==> src/rtl/clk_freq_meter_pkg.sv <==
// Shared state encoding and default sizing for the PLL clock frequency meter.
// Latency and backpressure: none, types and constants only.
package clk_freq_meter_pkg;

   // Encodings are fixed so the state can be probed consistently across iceDAQ blocks.
   typedef enum logic [1:0] {
      ST_IDLE   = 2'd0,
      ST_ARM    = 2'd1,
      ST_GATE   = 2'd2,
      ST_REPORT = 2'd3
   } meter_state_t;

   localparam int unsigned DEF_GATE_CYCLES = 600;
   localparam int unsigned DEF_CNT_W       = 16;
   localparam int unsigned DEF_SYNC_STAGES = 2;

endpackage

==> src/rtl/clk_freq_meter_if.sv <==
// Control and report bundle of the frequency meter: start/continuous in, counts out.
// Latency: count_valid follows REPORT by one cycle; no backpressure, reports are one-cycle pulses.
interface clk_freq_meter_if #(
   parameter int unsigned CNT_W = clk_freq_meter_pkg::DEF_CNT_W
);
   logic             start;
   logic             continuous;
   logic             busy;
   logic [CNT_W-1:0] count_out;
   logic             count_valid;
   logic             in_range;
   logic             overflow;

   modport master (
      output start,
      output continuous,
      input  busy,
      input  count_out,
      input  count_valid,
      input  in_range,
      input  overflow
   );

   modport slave (
      input  start,
      input  continuous,
      output busy,
      output count_out,
      output count_valid,
      output in_range,
      output overflow
   );
endinterface

==> src/rtl/clk_freq_meter_sync_edge_detect.sv <==
// Synchronises an asynchronous level into clk and flags its rising edges.
// Latency: rise asserts STAGES cycles after the sampled edge, constant; no backpressure.
module clk_freq_meter_sync_edge_detect #(
   parameter int unsigned STAGES = 2
) (
   input  logic clk,
   input  logic resetb,
   input  logic d,
   output logic rise
);

   logic [STAGES-1:0] sync_q;
   logic              prev_q;

   always_ff @(posedge clk or negedge resetb) begin
      if (!resetb) begin
         sync_q <= '0;
         prev_q <= 1'b0;
      end else begin
         sync_q <= {sync_q[STAGES-2:0], d};
         prev_q <= sync_q[STAGES-1];
      end
   end

   assign rise = sync_q[STAGES-1] & ~prev_q;

endmodule

==> src/rtl/clk_freq_meter.sv <==
// Counts rising edges of sig_in over a fixed gate of clk cycles and reports count and range flags.
// Latency: report GATE_CYCLES+2 cycles after start is taken; start while busy is dropped, not queued.
module clk_freq_meter
   import clk_freq_meter_pkg::*;
#(
   parameter int unsigned      GATE_CYCLES = DEF_GATE_CYCLES,
   parameter int unsigned      CNT_W       = DEF_CNT_W,
   parameter int unsigned      SYNC_STAGES = DEF_SYNC_STAGES,
   parameter logic [CNT_W-1:0] MIN_COUNT   = '0,
   parameter logic [CNT_W-1:0] MAX_COUNT   = '1
) (
   input  logic            clk,
   input  logic            resetb,
   input  logic            sig_in,
   clk_freq_meter_if.slave bus
);

   localparam int unsigned      GATE_W    = $clog2(GATE_CYCLES);
   localparam logic [GATE_W-1:0] GATE_LAST = GATE_W'(GATE_CYCLES - 1);
   // Range test as (count - MIN) <= (MAX - MIN), one bit wider so neither bound folds to a constant.
   localparam logic [CNT_W:0]   SPAN      = {1'b0, MAX_COUNT - MIN_COUNT};

   meter_state_t      state;
   logic [GATE_W-1:0] gate_cnt;
   logic [CNT_W-1:0]  edge_cnt;
   logic              ovf_acc;
   logic              edge_rise;
   logic              edge_full;
   logic [CNT_W:0]    rel_cnt;

   clk_freq_meter_sync_edge_detect #(
      .STAGES (SYNC_STAGES)
   ) u_sync_edge (
      .clk    (clk),
      .resetb (resetb),
      .d      (sig_in),
      .rise   (edge_rise)
   );

   assign edge_full = &edge_cnt;
   assign rel_cnt   = {1'b0, edge_cnt - MIN_COUNT};

   always_ff @(posedge clk or negedge resetb) begin
      if (!resetb) begin
         state           <= ST_IDLE;
         gate_cnt        <= '0;
         edge_cnt        <= '0;
         ovf_acc         <= 1'b0;
         bus.busy        <= 1'b0;
         bus.count_out   <= '0;
         bus.count_valid <= 1'b0;
         bus.in_range    <= 1'b0;
         bus.overflow    <= 1'b0;
      end else begin
         bus.count_valid <= 1'b0;
         case (state)
            ST_IDLE: begin
               if (bus.start) begin
                  state    <= ST_ARM;
                  bus.busy <= 1'b1;
               end
            end
            // Edges seen while arming are discarded so every window spans exactly GATE_CYCLES samples.
            ST_ARM: begin
               gate_cnt <= '0;
               edge_cnt <= '0;
               ovf_acc  <= 1'b0;
               state    <= ST_GATE;
               bus.busy <= 1'b1;
            end
            ST_GATE: begin
               if (edge_rise) begin
                  if (edge_full) begin
                     ovf_acc <= 1'b1;
                  end else begin
                     edge_cnt <= edge_cnt + 1'b1;
                  end
               end
               if (gate_cnt == GATE_LAST) begin
                  state <= ST_REPORT;
               end else begin
                  gate_cnt <= gate_cnt + 1'b1;
               end
            end
            ST_REPORT: begin
               bus.count_out   <= edge_cnt;
               bus.overflow    <= ovf_acc;
               bus.in_range    <= !ovf_acc && (rel_cnt <= SPAN);
               bus.count_valid <= 1'b1;
               if (bus.continuous) begin
                  state <= ST_ARM;
               end else begin
                  state    <= ST_IDLE;
                  bus.busy <= 1'b0;
               end
            end
            default: begin
               state    <= ST_IDLE;
               bus.busy <= 1'b0;
            end
         endcase
      end
   end

endmodule

==> src/flat_wrapper.sv <==
// flat-port wrapper written by rule: the top's interface ports become plain ports
module clk_freq_meter_flat import clk_freq_meter_pkg::*;
#(
   parameter int unsigned      GATE_CYCLES = DEF_GATE_CYCLES,
   parameter int unsigned      CNT_W       = DEF_CNT_W,
   parameter int unsigned      SYNC_STAGES = DEF_SYNC_STAGES,
   parameter logic [CNT_W-1:0] MIN_COUNT   = '0,
   parameter logic [CNT_W-1:0] MAX_COUNT   = '1
)
  (clk, resetb, sig_in, bus_start, bus_continuous, bus_busy, bus_count_out, bus_count_valid, bus_in_range, bus_overflow);
  clk_freq_meter_if #(.CNT_W(CNT_W)) bus_i ();
  input  logic clk;
  input  logic resetb;
  input  logic sig_in;
  input wire logic [$bits(bus_i.start)-1:0] bus_start;
  input wire logic [$bits(bus_i.continuous)-1:0] bus_continuous;
  output wire logic [$bits(bus_i.busy)-1:0] bus_busy;
  output wire logic [$bits(bus_i.count_out)-1:0] bus_count_out;
  output wire logic [$bits(bus_i.count_valid)-1:0] bus_count_valid;
  output wire logic [$bits(bus_i.in_range)-1:0] bus_in_range;
  output wire logic [$bits(bus_i.overflow)-1:0] bus_overflow;
  assign bus_i.start = bus_start;
  assign bus_i.continuous = bus_continuous;
  assign bus_busy = bus_i.busy;
  assign bus_count_out = bus_i.count_out;
  assign bus_count_valid = bus_i.count_valid;
  assign bus_in_range = bus_i.in_range;
  assign bus_overflow = bus_i.overflow;
  clk_freq_meter #(.GATE_CYCLES(GATE_CYCLES), .CNT_W(CNT_W), .SYNC_STAGES(SYNC_STAGES), .MIN_COUNT(MIN_COUNT), .MAX_COUNT(MAX_COUNT)) u_core (.clk(clk), .resetb(resetb), .sig_in(sig_in), .bus(bus_i));
endmodule
==> config.mk <==
export PLATFORM = ihp-sg13g2
export DESIGN_NAME = clk_freq_meter_flat
export DESIGN_NICKNAME = d
export VERILOG_FILES = /design/src/rtl/clk_freq_meter_pkg.sv /design/src/rtl/clk_freq_meter_if.sv /design/src/rtl/clk_freq_meter_sync_edge_detect.sv /design/src/rtl/clk_freq_meter.sv /design/src/flat_wrapper.sv
export SDC_FILE = /design/constraint.sdc
export NUM_CORES = 1
export LEC_CHECK = 0
export BUFFER_PORTS_ARGS = -buffer_cell sg13g2_buf_2
export CAP_MARGIN = 25
export CORE_MARGIN = 35
export CORE_UTILIZATION = 40
export DETAILED_ROUTE_END_ITERATION = 8
export MAX_ROUTING_LAYER = Metal4
export SYNTH_ARGS = -nofsm -noshare
export SYNTH_HDL_FRONTEND = slang
export SYNTH_SLANG_ARGS = --single-unit
==> constraint.sdc <==
create_clock -name clk -period 2.1 [get_ports clk]
set_input_delay 0.21 -clock clk [delete_from_list [all_inputs] [get_ports clk]]
set_output_delay 0.21 -clock clk [all_outputs]
set_load 0.05 [all_outputs]
==> results of run 1 <==
==> layer usage <==
metal,global-route usage,up-vias
Metal3,0.0586,52
Metal1,-,1031
Metal4,0,0
Metal5,-,-
Metal2,0.0840,876
==> critical path, cell delays in order (launching register included) <==
cell and delay, ns:
sg13g2_dfrbpq_1 0.26, sg13g2_nand4_1 0.32, sg13g2_nor2_2 0.21, sg13g2_and3_1 0.18, sg13g2_mux2_1 0.17, sg13g2_a21o_1 0.12
==> cell type report <==
cell class / count / share of cell area
sequential: 52 / 0.510
inverter: 11 / 0.0120
clock buffer: 9 / 0.0262
multi-input combinational: 181 / 0.377
clock inverter: 4 / 0.00436
timing repair buffer: 42 / 0.0702
==> sequential cells by signal, summed over array words and instances (netlist names) <==
register                   count
u_core.u_sync_edge.prev_q      1
u_core.gate_cnt               10
u_core.bus.overflow            1
u_core.bus.count_valid         1
u_core.bus.busy                1
u_core.state                   2
u_core.bus.count_out          16
u_core.edge_cnt               16
u_core.bus.in_range            1
u_core.ovf_acc                 1
u_core.u_sync_edge.sync_q      2
==> where the power goes <==
group,internal [mW],switching (mW)
registers,1.50,0.0622
logic,0.181,0.365
clock network,0.164,0.214
==> worst max path at each step <==
stage | cells past startpoint | to | slack (ns) | from
final | 5 | u_core.edge_cnt[9] | 0.73 | u_core.edge_cnt[0]
after global routing | 5 | u_core.edge_cnt[12] | 0.62 | u_core.edge_cnt[0]
after CTS | 5 | u_core.edge_cnt[9] | 0.74 | u_core.edge_cnt[0]
after detailed placement | 5 | u_core.edge_cnt[3] | 0.75 | u_core.edge_cnt[0]
after global placement | 5 | u_core.edge_cnt[3] | 0.75 | u_core.edge_cnt[0]
after floorplan | 5 | u_core.edge_cnt[9] | 0.92 | u_core.edge_cnt[0]
==> synthesized netlist by cell type (5+ instances only) <==
master / n / area (um2)
sg13g2_dfrbpq_1: 52 / 2550
sg13g2_o21ai_1: 29 / 263
sg13g2_nand2_1: 28 / 203
sg13g2_mux2_1: 16 / 290
sg13g2_a21oi_1: 14 / 127
sg13g2_nor2_1: 14 / 102
sg13g2_inv_1: 11 / 59.9
sg13g2_nor3_1: 11 / 99.8
sg13g2_nand4_1: 10 / 109
sg13g2_nand3_1: 9 / 81.6
sg13g2_and2_1: 7 / 63.5
sg13g2_and3_1: 7 / 88.9
sg13g2_buf_1: 7 / 50.8
sg13g2_and4_1: 6 / 87.1
sg13g2_a22oi_1: 5 / 54.2
sg13g2_nand2b_1: 5 / 45.4
==> cells by family after synthesis <==
| group | share of synthesized area |
|---|---|
| and+or+nand+nor | 0.230 |
| DFF | 0.555 |
| AOI/OAI and AO/OA | 0.105 |
| buffers and inverters | 0.0344 |
| muxes | 0.0720 |
| xor gates and xnor gates | 0.00316 |
==> reports/summary.md, run 1 <==
The clock net in this run drives a total of 52 sinks. The synthesis warning total came out at 1. Synthesis produced 253 cells. For the global-route wire length before repair, the log shows 12700 um.

The number of antenna diodes came out at 0. Setup repair after global routing left no endpoint under its margin. The run gives 286 as the number of placed instances, taps included. Number of tap cells added at floorplan: 0.

The later pin in the worst-skew pair is clocked with a latency of 0.23 ns. The startpoint identified for the worst hold timing path is sig_in. Detailed routing inserted a total of 1959 vias. After detailed routing, the total wire length is 7980 um. For this run, design rule violations remaining after detail routing come to 0. Entering global routing, the biggest net connects 9 pins. Counting the fill cells in the layout gives 660. TritonCTS built the clock tree.

Once layout is complete, the cells apart from fillers number 299. The leakage power total was 389 nW. The class of the most critical hold timing path was input pin to register. Leaving out fill and tap cells, the most frequent cells in the layout are 52 x sg13g2_dfrbpq_1, 29 x sg13g2_o21ai_1, 28 x sg13g2_nand2_1, 25 x sg13g2_buf_2, 17 x sg13g2_buf_1. After routing the design area is 4990 um2. Total core area: 10900 um2.

The tools report the total global routing overflow as 0. Setup TNS: 0 ns. At the worst endpoint, the arrival time is 1.50 ns. The area growth from synthesis to layout was 8.82%.

The count of cells along the worst hold path is 1, and the number of cells upsized or downsized after cts is 0. The sequential cells in the finished layout cover a total of 2550 um2. The netlist area before placement was 4590 um2. The tools report the startpoint type of the worst setup path as a register. The run gives 0 as the initial antenna violation count.

The number of cells on the worst reg-to-reg path is 5, and the overall die area is 31400 um2. Kind of end point of the critical path: a register. The number of vias per cell was 6.55; the post-CTS setup repair buffer count was 0. During I/O placement, the number of pins put on the boundary was 25. In this run the mean area of a mapped cell was 18.1 um2.

In the detailed route, the total length drawn on Metal3 is 3810 um. The worst setup slack before clock tree synthesis is 0.752 ns, and the hold buffer count at cts is 0. The clock period minus worst slack is 1.37 ns. Routed signal wires occupy layers up through Metal4. The max-slew headroom at the worst pin was 0.866. The count of final hold-check violations came out at 0. The root buffer cell chosen for the clock tree is sg13g2_buf_4.

The part of the Yosys area used for sequential elements was 0.555; the detailed-router iteration count before antenna repair was 4. The worst setup path is of the register to register kind. After synthesis, the netlist uses 28 different library cells.

The synthesized flop and latch total was 52; the setup clock skew after layout was 0.00589 ns. In this run the register-to-register setup slack is 0.73 ns. The x dimension of the die came out at 177 um. The cell area after placement is 4840 um2, and the chip height is 177 um. Reg-to-reg endpoint: u_core.edge_cnt[9].

The max-fanout violation count came out at 0. The synthesized netlist net count was 258. During placement, the flow inserted port buffers numbering 24.

Final hold analysis gives a worst-case slack of 0.0580 ns. The power per unit of standard cell area came out at 497 nW/um2. In this run the critical register-to-register path is launched from u_core.edge_cnt[0]. The run gives 2.48 mW as the overall power consumption. Achievable frequency: 728 MHz. The first routing iteration left 72 violations.

The final core area utilization came out at 0.457. The flow ran to the end, and the final reports show no timing, DRC or antenna violations. The library cell used most frequently in the layout, excluding fill and tap cells, is sg13g2_dfrbpq_1.

The tools report the post-layout worst setup margin as 0.727 ns. The slew at the pin with the worst max-slew slack was 0.337 ns. The worst supply voltage drop on vdd was 5.70 mV; the multi-input logic area was 1880 um2. The share of post-route cells with drive strength above 1 is 0.137. The largest buffer count on any clock path came out at 2.

The clock tree synthesis step divided the H-tree into 3 levels. Across the run, the number of max-cap violations was 0. In the final routing, the length of wire on Metal2 measures 3880 um. Count of nets left with antenna violations after detail routing: 0. For hold timing, the worst endpoint is u_core.u_sync_edge.sync_q[0]. The maximum net fanout on the critical path works out to 8. The tools report the number of CTS-inserted buffers as 9. The final count of negative-setup-slack endpoints came out at 0. In the detailed route, the total length drawn on Metal4 is 288 um.

The standard-cell row count was 27. Period utilization: 0.654. For this run, the leading register cell type out of synthesis is sg13g2_dfrbpq_1. The worst path required time was 2.22 ns; the clock edge transition at the registers on the reported setup and hold paths was 0.05 ns.

After the last flow step, the layout net total stands at 302. The final number of max-transition violations came out at 0. Dividing the detail-routed wire length by the instance count gives 26.7 um. The tools report the global-route total usage across every layer as 0.0484. The run gives 0.420 as the initial standard-cell utilization of the core. The run gives 1990 as the number of global-route vias before repair. The tools report the global placement routability congestion as 0.612.

The placed wire-length estimate was 6070 um.
(Power assumes the default switching activity.)
==> run 2: changes to the inputs <==
==> constraint.sdc (replaced) <==
create_clock -name clk -period 1.4 [get_ports clk]
set_input_delay 0.14 -clock clk [delete_from_list [all_inputs] [get_ports clk]]
set_output_delay 0.14 -clock clk [all_outputs]
set_load 0.05 [all_outputs]
==> run 2 against run 1 <==
Net effect:
- clock power rose by 48%
- core utilization rose by 0.78 points
- first-iteration DRC count fell by 11%
- total power rose by 50%
- final area rose by 1.7%
- sequential cell count did not move
- largest cell class unchanged
==> reports/summary.md, run 2 (synthesized netlist as in run 1, its figures left out) <==
The flow ran to the end, and the final reports show no timing, DRC or antenna violations. The number of vias per cell came out at 6.35 (was 6.55). The clock period minus worst slack was 1.27 ns (was 1.37 ns). The standard-cell row count was 27 (unchanged); the detailed-router iteration count before antenna repair was 4 (unchanged). The later-pin clock latency in the skew report is 0.23 ns (about the same). The count of non-filler cells in the finished layout is 309 (was 299), and the worst setup slack before clock tree synthesis is 0.139 ns (was 0.752 ns). The run gives 0 (unchanged) as the initial antenna violation count. The class of the most critical hold timing path was input pin to register (unchanged).

The clock sink total was 52 (unchanged). Top Registers: u_core.bus.count_out: 16 flops, u_core.edge_cnt: 16 flops, u_core.gate_cnt: 10 flops (unchanged). The global-route total usage across every layer is 0.0474 (was 0.0484). The max-cap check violation count is 0 (unchanged), and the net count of the finished layout is 312 (was 302). The max-fanout violation count was 0 (unchanged).

Initial standard-cell utilization of the core: 0.420 (unchanged). The most common library cell in the layout ignoring fill and taps was sg13g2_dfrbpq_1 (unchanged). The final number of max-transition violations is 0 (unchanged).

The total via count after detailed routing was 1963 (was 1959); the chip height was 177 um (unchanged). The period utilization is 0.904 (was 0.654), and the layout filler cell count is 647 (was 660). The clock edge transition at the registers on the reported setup and hold paths came out at 0.05 ns (about the same). The startpoint-to-endpoint class of the critical path is register to register (unchanged).

Most used cells in the layout excluding fill and tap cells: 52 x sg13g2_dfrbpq_1, 29 x sg13g2_o21ai_1, 28 x sg13g2_nand2_1, 27 x sg13g2_buf_2, 24 x sg13g2_buf_1 (was 52 x sg13g2_dfrbpq_1, 29 x sg13g2_o21ai_1, 28 x sg13g2_nand2_1, 25 x sg13g2_buf_2, 17 x sg13g2_buf_1). The number of cells on the worst reg-to-reg path is 5 (unchanged). Number of tap cells added at floorplan: 0 (unchanged). The global placement routability congestion was 0.599 (was 0.612).

The overall power consumption came out at 3.72 mW (was 2.48 mW). For the total routed wirelength, the log shows 7720 um (was 7980 um). TritonCTS built the clock tree. The global-route wire length before repair was 12400 um (was 12700 um). The run gives 0.465 (was 0.457) as the final core area utilization. The run gives 9 (unchanged) as the pin count of the biggest net entering global routing.

The run gives 5900 um (was 6070 um) as the placed wire-length estimate. The tools report the final design area excluding fillers as 5080 um2 (was 4990 um2). The tools report the kind of end point of the critical path as a register (unchanged). The run gives 4910 um2 (was 4840 um2) as the cell area after placement. The power per unit of standard cell area works out to 733 nW/um2 (was 497 nW/um2). The logs give 7.15 mV (was 5.70 mV) for the worst supply voltage drop on vdd and 0.886 (was 0.866) for the max-slew headroom at the worst pin.

The logs give 0 (unchanged) for the final routed DRC violation total and 0 ns (unchanged) for the setup TNS. The largest buffer count on any clock path came out at 2 (unchanged). The number of port buffers is 24 (unchanged). The number of placed I/O pins came out at 25 (unchanged). The worst-case register-to-register setup slack was 0.13 ns (was 0.73 ns). The number of antenna diodes is 0 (unchanged), and the final count of negative-setup-slack endpoints is 0 (unchanged). The total core area is 10900 um2 (unchanged). The post-layout worst setup margin came out at 0.134 ns (was 0.727 ns). The slew at the pin with the worst max-slew slack is 0.286 ns (was 0.337 ns). The share of post-route cells with drive strength above 1 works out to 0.139 (was 0.137). The number of placed instances, taps included was 295 (was 286); the count of cells along the worst hold path was 3 (was 1). The tools report the endpoint arrival time on the critical path as 1.39 ns (was 1.50 ns).

The worst path required time was 1.52 ns (was 2.22 ns). The logs give 9 (unchanged) for the number of CTS-inserted buffers and 0 (unchanged) for the count of final hold-check violations. The number of H-tree levels was 3 (unchanged).

For the DRC violation total after the first TritonRoute iteration, the log shows 64 (was 72). The x dimension of the die is 177 um (unchanged), and the setup clock skew after layout is 0.00398 ns (was 0.00589 ns). The worst hold slack was 0.117 ns (was 0.0580 ns). The maximum net fanout on the critical path is 6 (was 8), and the number of global-route vias before repair is 2129 (was 1990). The tools report the count of nets left with antenna violations after detail routing as 0 (unchanged). The area growth from synthesis to layout came out at 10.7% (was 8.82%). Setup repair after global routing left no endpoint under its margin. The startpoint type of the worst setup path is a register (unchanged). The average wire length per cell after detail routing came out at 25.0 um (was 26.7 um). For the overall die area, the log shows 31400 um2 (unchanged).

The leakage power total came out at 385 nW (was 389 nW). The tools report the master cell of the clock root buffer as sg13g2_buf_4 (unchanged). The logs give 790 MHz (was 728 MHz) for the achievable frequency and 0 (unchanged) for the total global routing overflow.
## run 2: cell count changes in the layout (fill, tap and decap cells not counted), sizes merged
cell / delta
dlygate4sd3: +1
buf: +9
## run 2: timing repair
item                       4_1_cts  5_1_grt
hold endpoints to repair         1        0
setup buffers                    0        0
gates resized for setup          0        0
hold buffers                     1        0
setup endpoints to repair        0        1
## run 2: cell type report
cell class	instances	area [um2]	share of cell area
inverter	11	59.9	0.0118
sequential	52	2550	0.502
multi-input combinational	181	1880	0.371
timing repair buffer	52	435	0.0858
clock buffer	9	131	0.0257
clock inverter	4	21.8	0.00429
## run 2: final timing paths
check	startpoint	to
hold / removal	bus_start	u_core.bus.busy
max in group asynchronous	resetb	u_core.edge_cnt[11]
min in group asynchronous	resetb	u_core.gate_cnt[9]
setup / recovery	u_core.edge_cnt[1]	u_core.edge_cnt[12]
hold reg to reg	u_core.u_sync_edge.sync_q[0]	u_core.u_sync_edge.sync_q[1]
setup reg to reg	u_core.edge_cnt[1]	u_core.edge_cnt[12]
## run 2: worst max-delay path: stages (launching register included)
cell	delay [ns]
sg13g2_dfrbpq_1	0.24
sg13g2_nand4_1	0.28
sg13g2_nor4_2	0.27
sg13g2_nand4_1	0.22
sg13g2_nand3_1	0.10
sg13g2_o21ai_1	0.05
## run 2: power by group
part | switching [mW] | internal (mW)
Combinational | 0.564 | 0.285
Sequential | 0.0696 | 2.24
Clock | 0.315 | 0.246
## run 2: layer usage
layer / track usage / routed length (um) / vias to the layer above
Metal1: - / - / 1058
Metal2: 0.0787 / 3990 / 892
Metal3: 0.0602 / 3680 / 13
Metal4: 0 / 45 / 0
Metal5: - / 0 / -
==> run 3: changes to the inputs <==
--- a/config.mk
+++ b/config.mk
@@ -11,6 +11,7 @@
 export CORE_UTILIZATION = 40
 export DETAILED_ROUTE_END_ITERATION = 8
 export MAX_ROUTING_LAYER = Metal4
+export RECOVER_POWER = 25
 export SYNTH_ARGS = -nofsm -noshare
 export SYNTH_HDL_FRONTEND = slang
 export SYNTH_SLANG_ARGS = --single-unit
==> run 3 against run 2 <==
Net effect:
- sequential power barely moved
- final area is 0.11% lower
- die area unchanged
- routed wire length is essentially flat
- clock power about the same
- worst hold slack about the same
- non-clock buffer count stayed put
- sequential cell count stayed put
- clock skew increased by 0.00070 ns
- register-to-register slack is essentially flat
==> reports/summary.md, run 3 (synthesized netlist as in run 1, its figures left out) <==
The share of post-route cells with drive strength above 1 works out to 0.129 (was 0.139). The tools report the standard-cell row count as 27 (unchanged). The clock period minus worst slack was 1.27 ns (about the same); the placed wire-length estimate was 5900 um (unchanged). The tools report the number of CTS-inserted buffers as 9 (unchanged). The tools report the number of tap cells added at floorplan as 0 (unchanged).

The startpoint type of the worst setup path is a register (unchanged). The startpoint-to-endpoint class of the critical path is register to register (unchanged). The tools report the net count of the finished layout as 312 (unchanged). The period utilization was 0.905 (was 0.904); the max-slew headroom at the worst pin was 0.886 (about the same). The origin of the critical flop-to-flop path was u_core.edge_cnt[1] (unchanged). The count of cells along the worst hold path was 3 (unchanged).

The logs give 10900 um2 (unchanged) for the total core area and 1.39 ns (about the same) for the endpoint arrival time on the critical path. The logs give 0 (unchanged) for the final number of max-transition violations and 1970 (was 1963) for the total via count after detailed routing. The number of H-tree levels came out at 3 (unchanged). The pin count of the biggest net entering global routing is 9 (unchanged). The slew at the pin with the worst max-slew slack is 0.286 ns (about the same). The initial standard-cell utilization of the core was 0.420 (unchanged). The tools report the kind of end point of the critical path as a register (unchanged).

The worst path required time is 1.52 ns (about the same), and the number of cells on the worst reg-to-reg path is 5 (unchanged). The post-CTS setup repair buffer count was 0 (unchanged). The most common library cell in the layout ignoring fill and taps is sg13g2_dfrbpq_1 (unchanged). For the overall die area, the log shows 31400 um2 (unchanged).

Master cell of the clock root buffer: sg13g2_buf_4 (unchanged). The count of nets left with antenna violations after detail routing was 0 (unchanged); the clock sink total was 52 (unchanged). The number of placed I/O pins was 25 (unchanged). The worst-case register-to-register setup slack was 0.13 ns (about the same).

Endpoint of the worst hold-timing path: u_core.bus.busy (unchanged). The max-cap check violation count was 0 (unchanged). For the detailed-router iteration count before antenna repair, the log shows 4 (unchanged). The number of port buffers is 24 (unchanged). The class of the most critical hold timing path is input pin to register (unchanged). The number of vias per cell is 6.38 (was 6.35), and the maximum net fanout on the critical path is 6 (unchanged). Most used cells in the layout excluding fill and tap cells: 52 x sg13g2_dfrbpq_1, 29 x sg13g2_o21ai_1, 28 x sg13g2_nand2_1, 27 x sg13g2_buf_1, 24 x sg13g2_buf_2 (was 52 x sg13g2_dfrbpq_1, 29 x sg13g2_o21ai_1, 28 x sg13g2_nand2_1, 27 x sg13g2_buf_2, 24 x sg13g2_buf_1).

The tools report the worst supply voltage drop on vdd as 7.15 mV (about the same). Top Registers: u_core.bus.count_out: 16 flops, u_core.edge_cnt: 16 flops, u_core.gate_cnt: 10 flops (unchanged). The count of final hold-check violations was 0 (unchanged). The startpoint of the tightest hold check path is bus_start (unchanged). The setup clock skew after layout was 0.00468 ns (was 0.00398 ns). Area growth from synthesis to layout: 10.6% (was 10.7%).

The largest buffer count on any clock path came out at 2 (unchanged). The tools report the global-route wire length before repair as 12400 um (unchanged). The x dimension of the die was 177 um (unchanged); the max-fanout violation count was 0 (unchanged). The tools report the final count of negative-setup-slack endpoints as 0 (unchanged). The global-route total usage across every layer was 0.0474 (unchanged); the later-pin clock latency in the skew report was 0.24 ns (was 0.23 ns). The leakage power total is 385 nW (about the same).

The tools report the final routed DRC violation total as 0 (unchanged). The power per unit of standard cell area is 734 nW/um2 (was 733 nW/um2), and the average wire length per cell after detail routing is 25.0 um (about the same). The final core area utilization is 0.464 (was 0.465). The run finished with clean final reports.

The global placement routability congestion is 0.599 (unchanged), and the total global routing overflow is 0 (unchanged). Initial antenna violation count: 0 (unchanged). The reg-to-reg endpoint was u_core.edge_cnt[12] (unchanged). The run gives 0 ns (unchanged) as the setup TNS.

The number of global-route vias before repair is 2129 (unchanged). The run gives 0 (unchanged) as the number of antenna diodes. The achievable frequency was 790 MHz (about the same). For the DRC violation total after the first TritonRoute iteration, the log shows 73 (was 64). The run gives 646 (was 647) as the layout filler cell count. Setup repair after global routing left no endpoint under its margin. The total routed wirelength was 7720 um (about the same). The chip height was 177 um (unchanged). TritonCTS built the clock tree.

The clock edge transition at the registers on the reported setup and hold paths is 0.05 ns (about the same).
==> run 3: cell count changes in the layout (fill, tap and decap cells not counted) <==
cell          change
sg13g2_buf_1      +3
sg13g2_buf_2      -3
==> run 3: worst max-delay path by stage <==
stage,from,endpoint,cells past startpoint
floorplan,u_core.edge_cnt[0],u_core.edge_cnt[9],5
global placement,u_core.edge_cnt[8],u_core.edge_cnt[3],5
detailed placement,u_core.edge_cnt[1],u_core.edge_cnt[12],5
CTS,u_core.edge_cnt[1],u_core.edge_cnt[12],5
global route,u_core.edge_cnt[1],u_core.edge_cnt[12],5
finish,u_core.edge_cnt[1],u_core.edge_cnt[12],5
==> run 3: timing repair <==
item / 4_1_cts / 5_1_grt
hold endpoints to repair: 1 / 0
endpoints found under the setup margin: 0 / 1
hold buffers: 1 / 0
gates resized for setup: 0 / 0
==> run 3: through the flow <==
stage / hold WS [ns] / setup WS (ns) / power (mW) / cell area [um2] / instances
2_1_floorplan: 0.172 / 0.219 / 2.97 / 4590 / 253
3_3_place_gp: 0.185 / 0.170 / 3.19 / 4910 / 295
3_5_place_dp: 0.185 / 0.139 / 3.20 / 4910 / 295
4_1_cts: 0.104 / 0.129 / 3.76 / 5080 / 309
5_1_grt: 0.0981 / 0.00212 / 3.89 / 5070 / 309
6_report: 0.117 / 0.134 / 3.72 / 5070 / 309
==> run 3: final cells by class <==
| type | count | area (um2) | area share |
|---|---|---|---|
| Sequential cell | 52 | 2550 | 0.502 |
| Clock buffer | 9 | 131 | 0.0258 |
| Clock inverter | 4 | 21.8 | 0.00429 |
| Multi-Input combinational cell | 181 | 1880 | 0.371 |
| Inverter | 11 | 59.9 | 0.0118 |
| Timing Repair Buffer | 52 | 430 | 0.0848 |
==> run 3: where the power goes <==
group	total, mW	switching, mW	internal (mW)
clock	0.562	0.316	0.246
sequential	2.31	0.0698	2.24
combinational	0.849	0.565	0.284
total	3.72	0.950	2.77
==> run 3: metal layers <==
metal,wire length [um],track usage,vias up,part of all wire
Metal1,-,-,1056,-
Metal2,4000,0.0787,904,0.52
Metal3,3680,0.0602,10,0.48
Metal4,38,0,0,0.0049
Metal5,0,-,-,0
==> run 3: critical path, stage by stage (launching register included) <==
cell	delay, ns
sg13g2_dfrbpq_1	0.24
sg13g2_nand4_1	0.28
sg13g2_nor4_2	0.27
sg13g2_nand4_1	0.22
sg13g2_nand3_1	0.10
sg13g2_o21ai_1	0.05
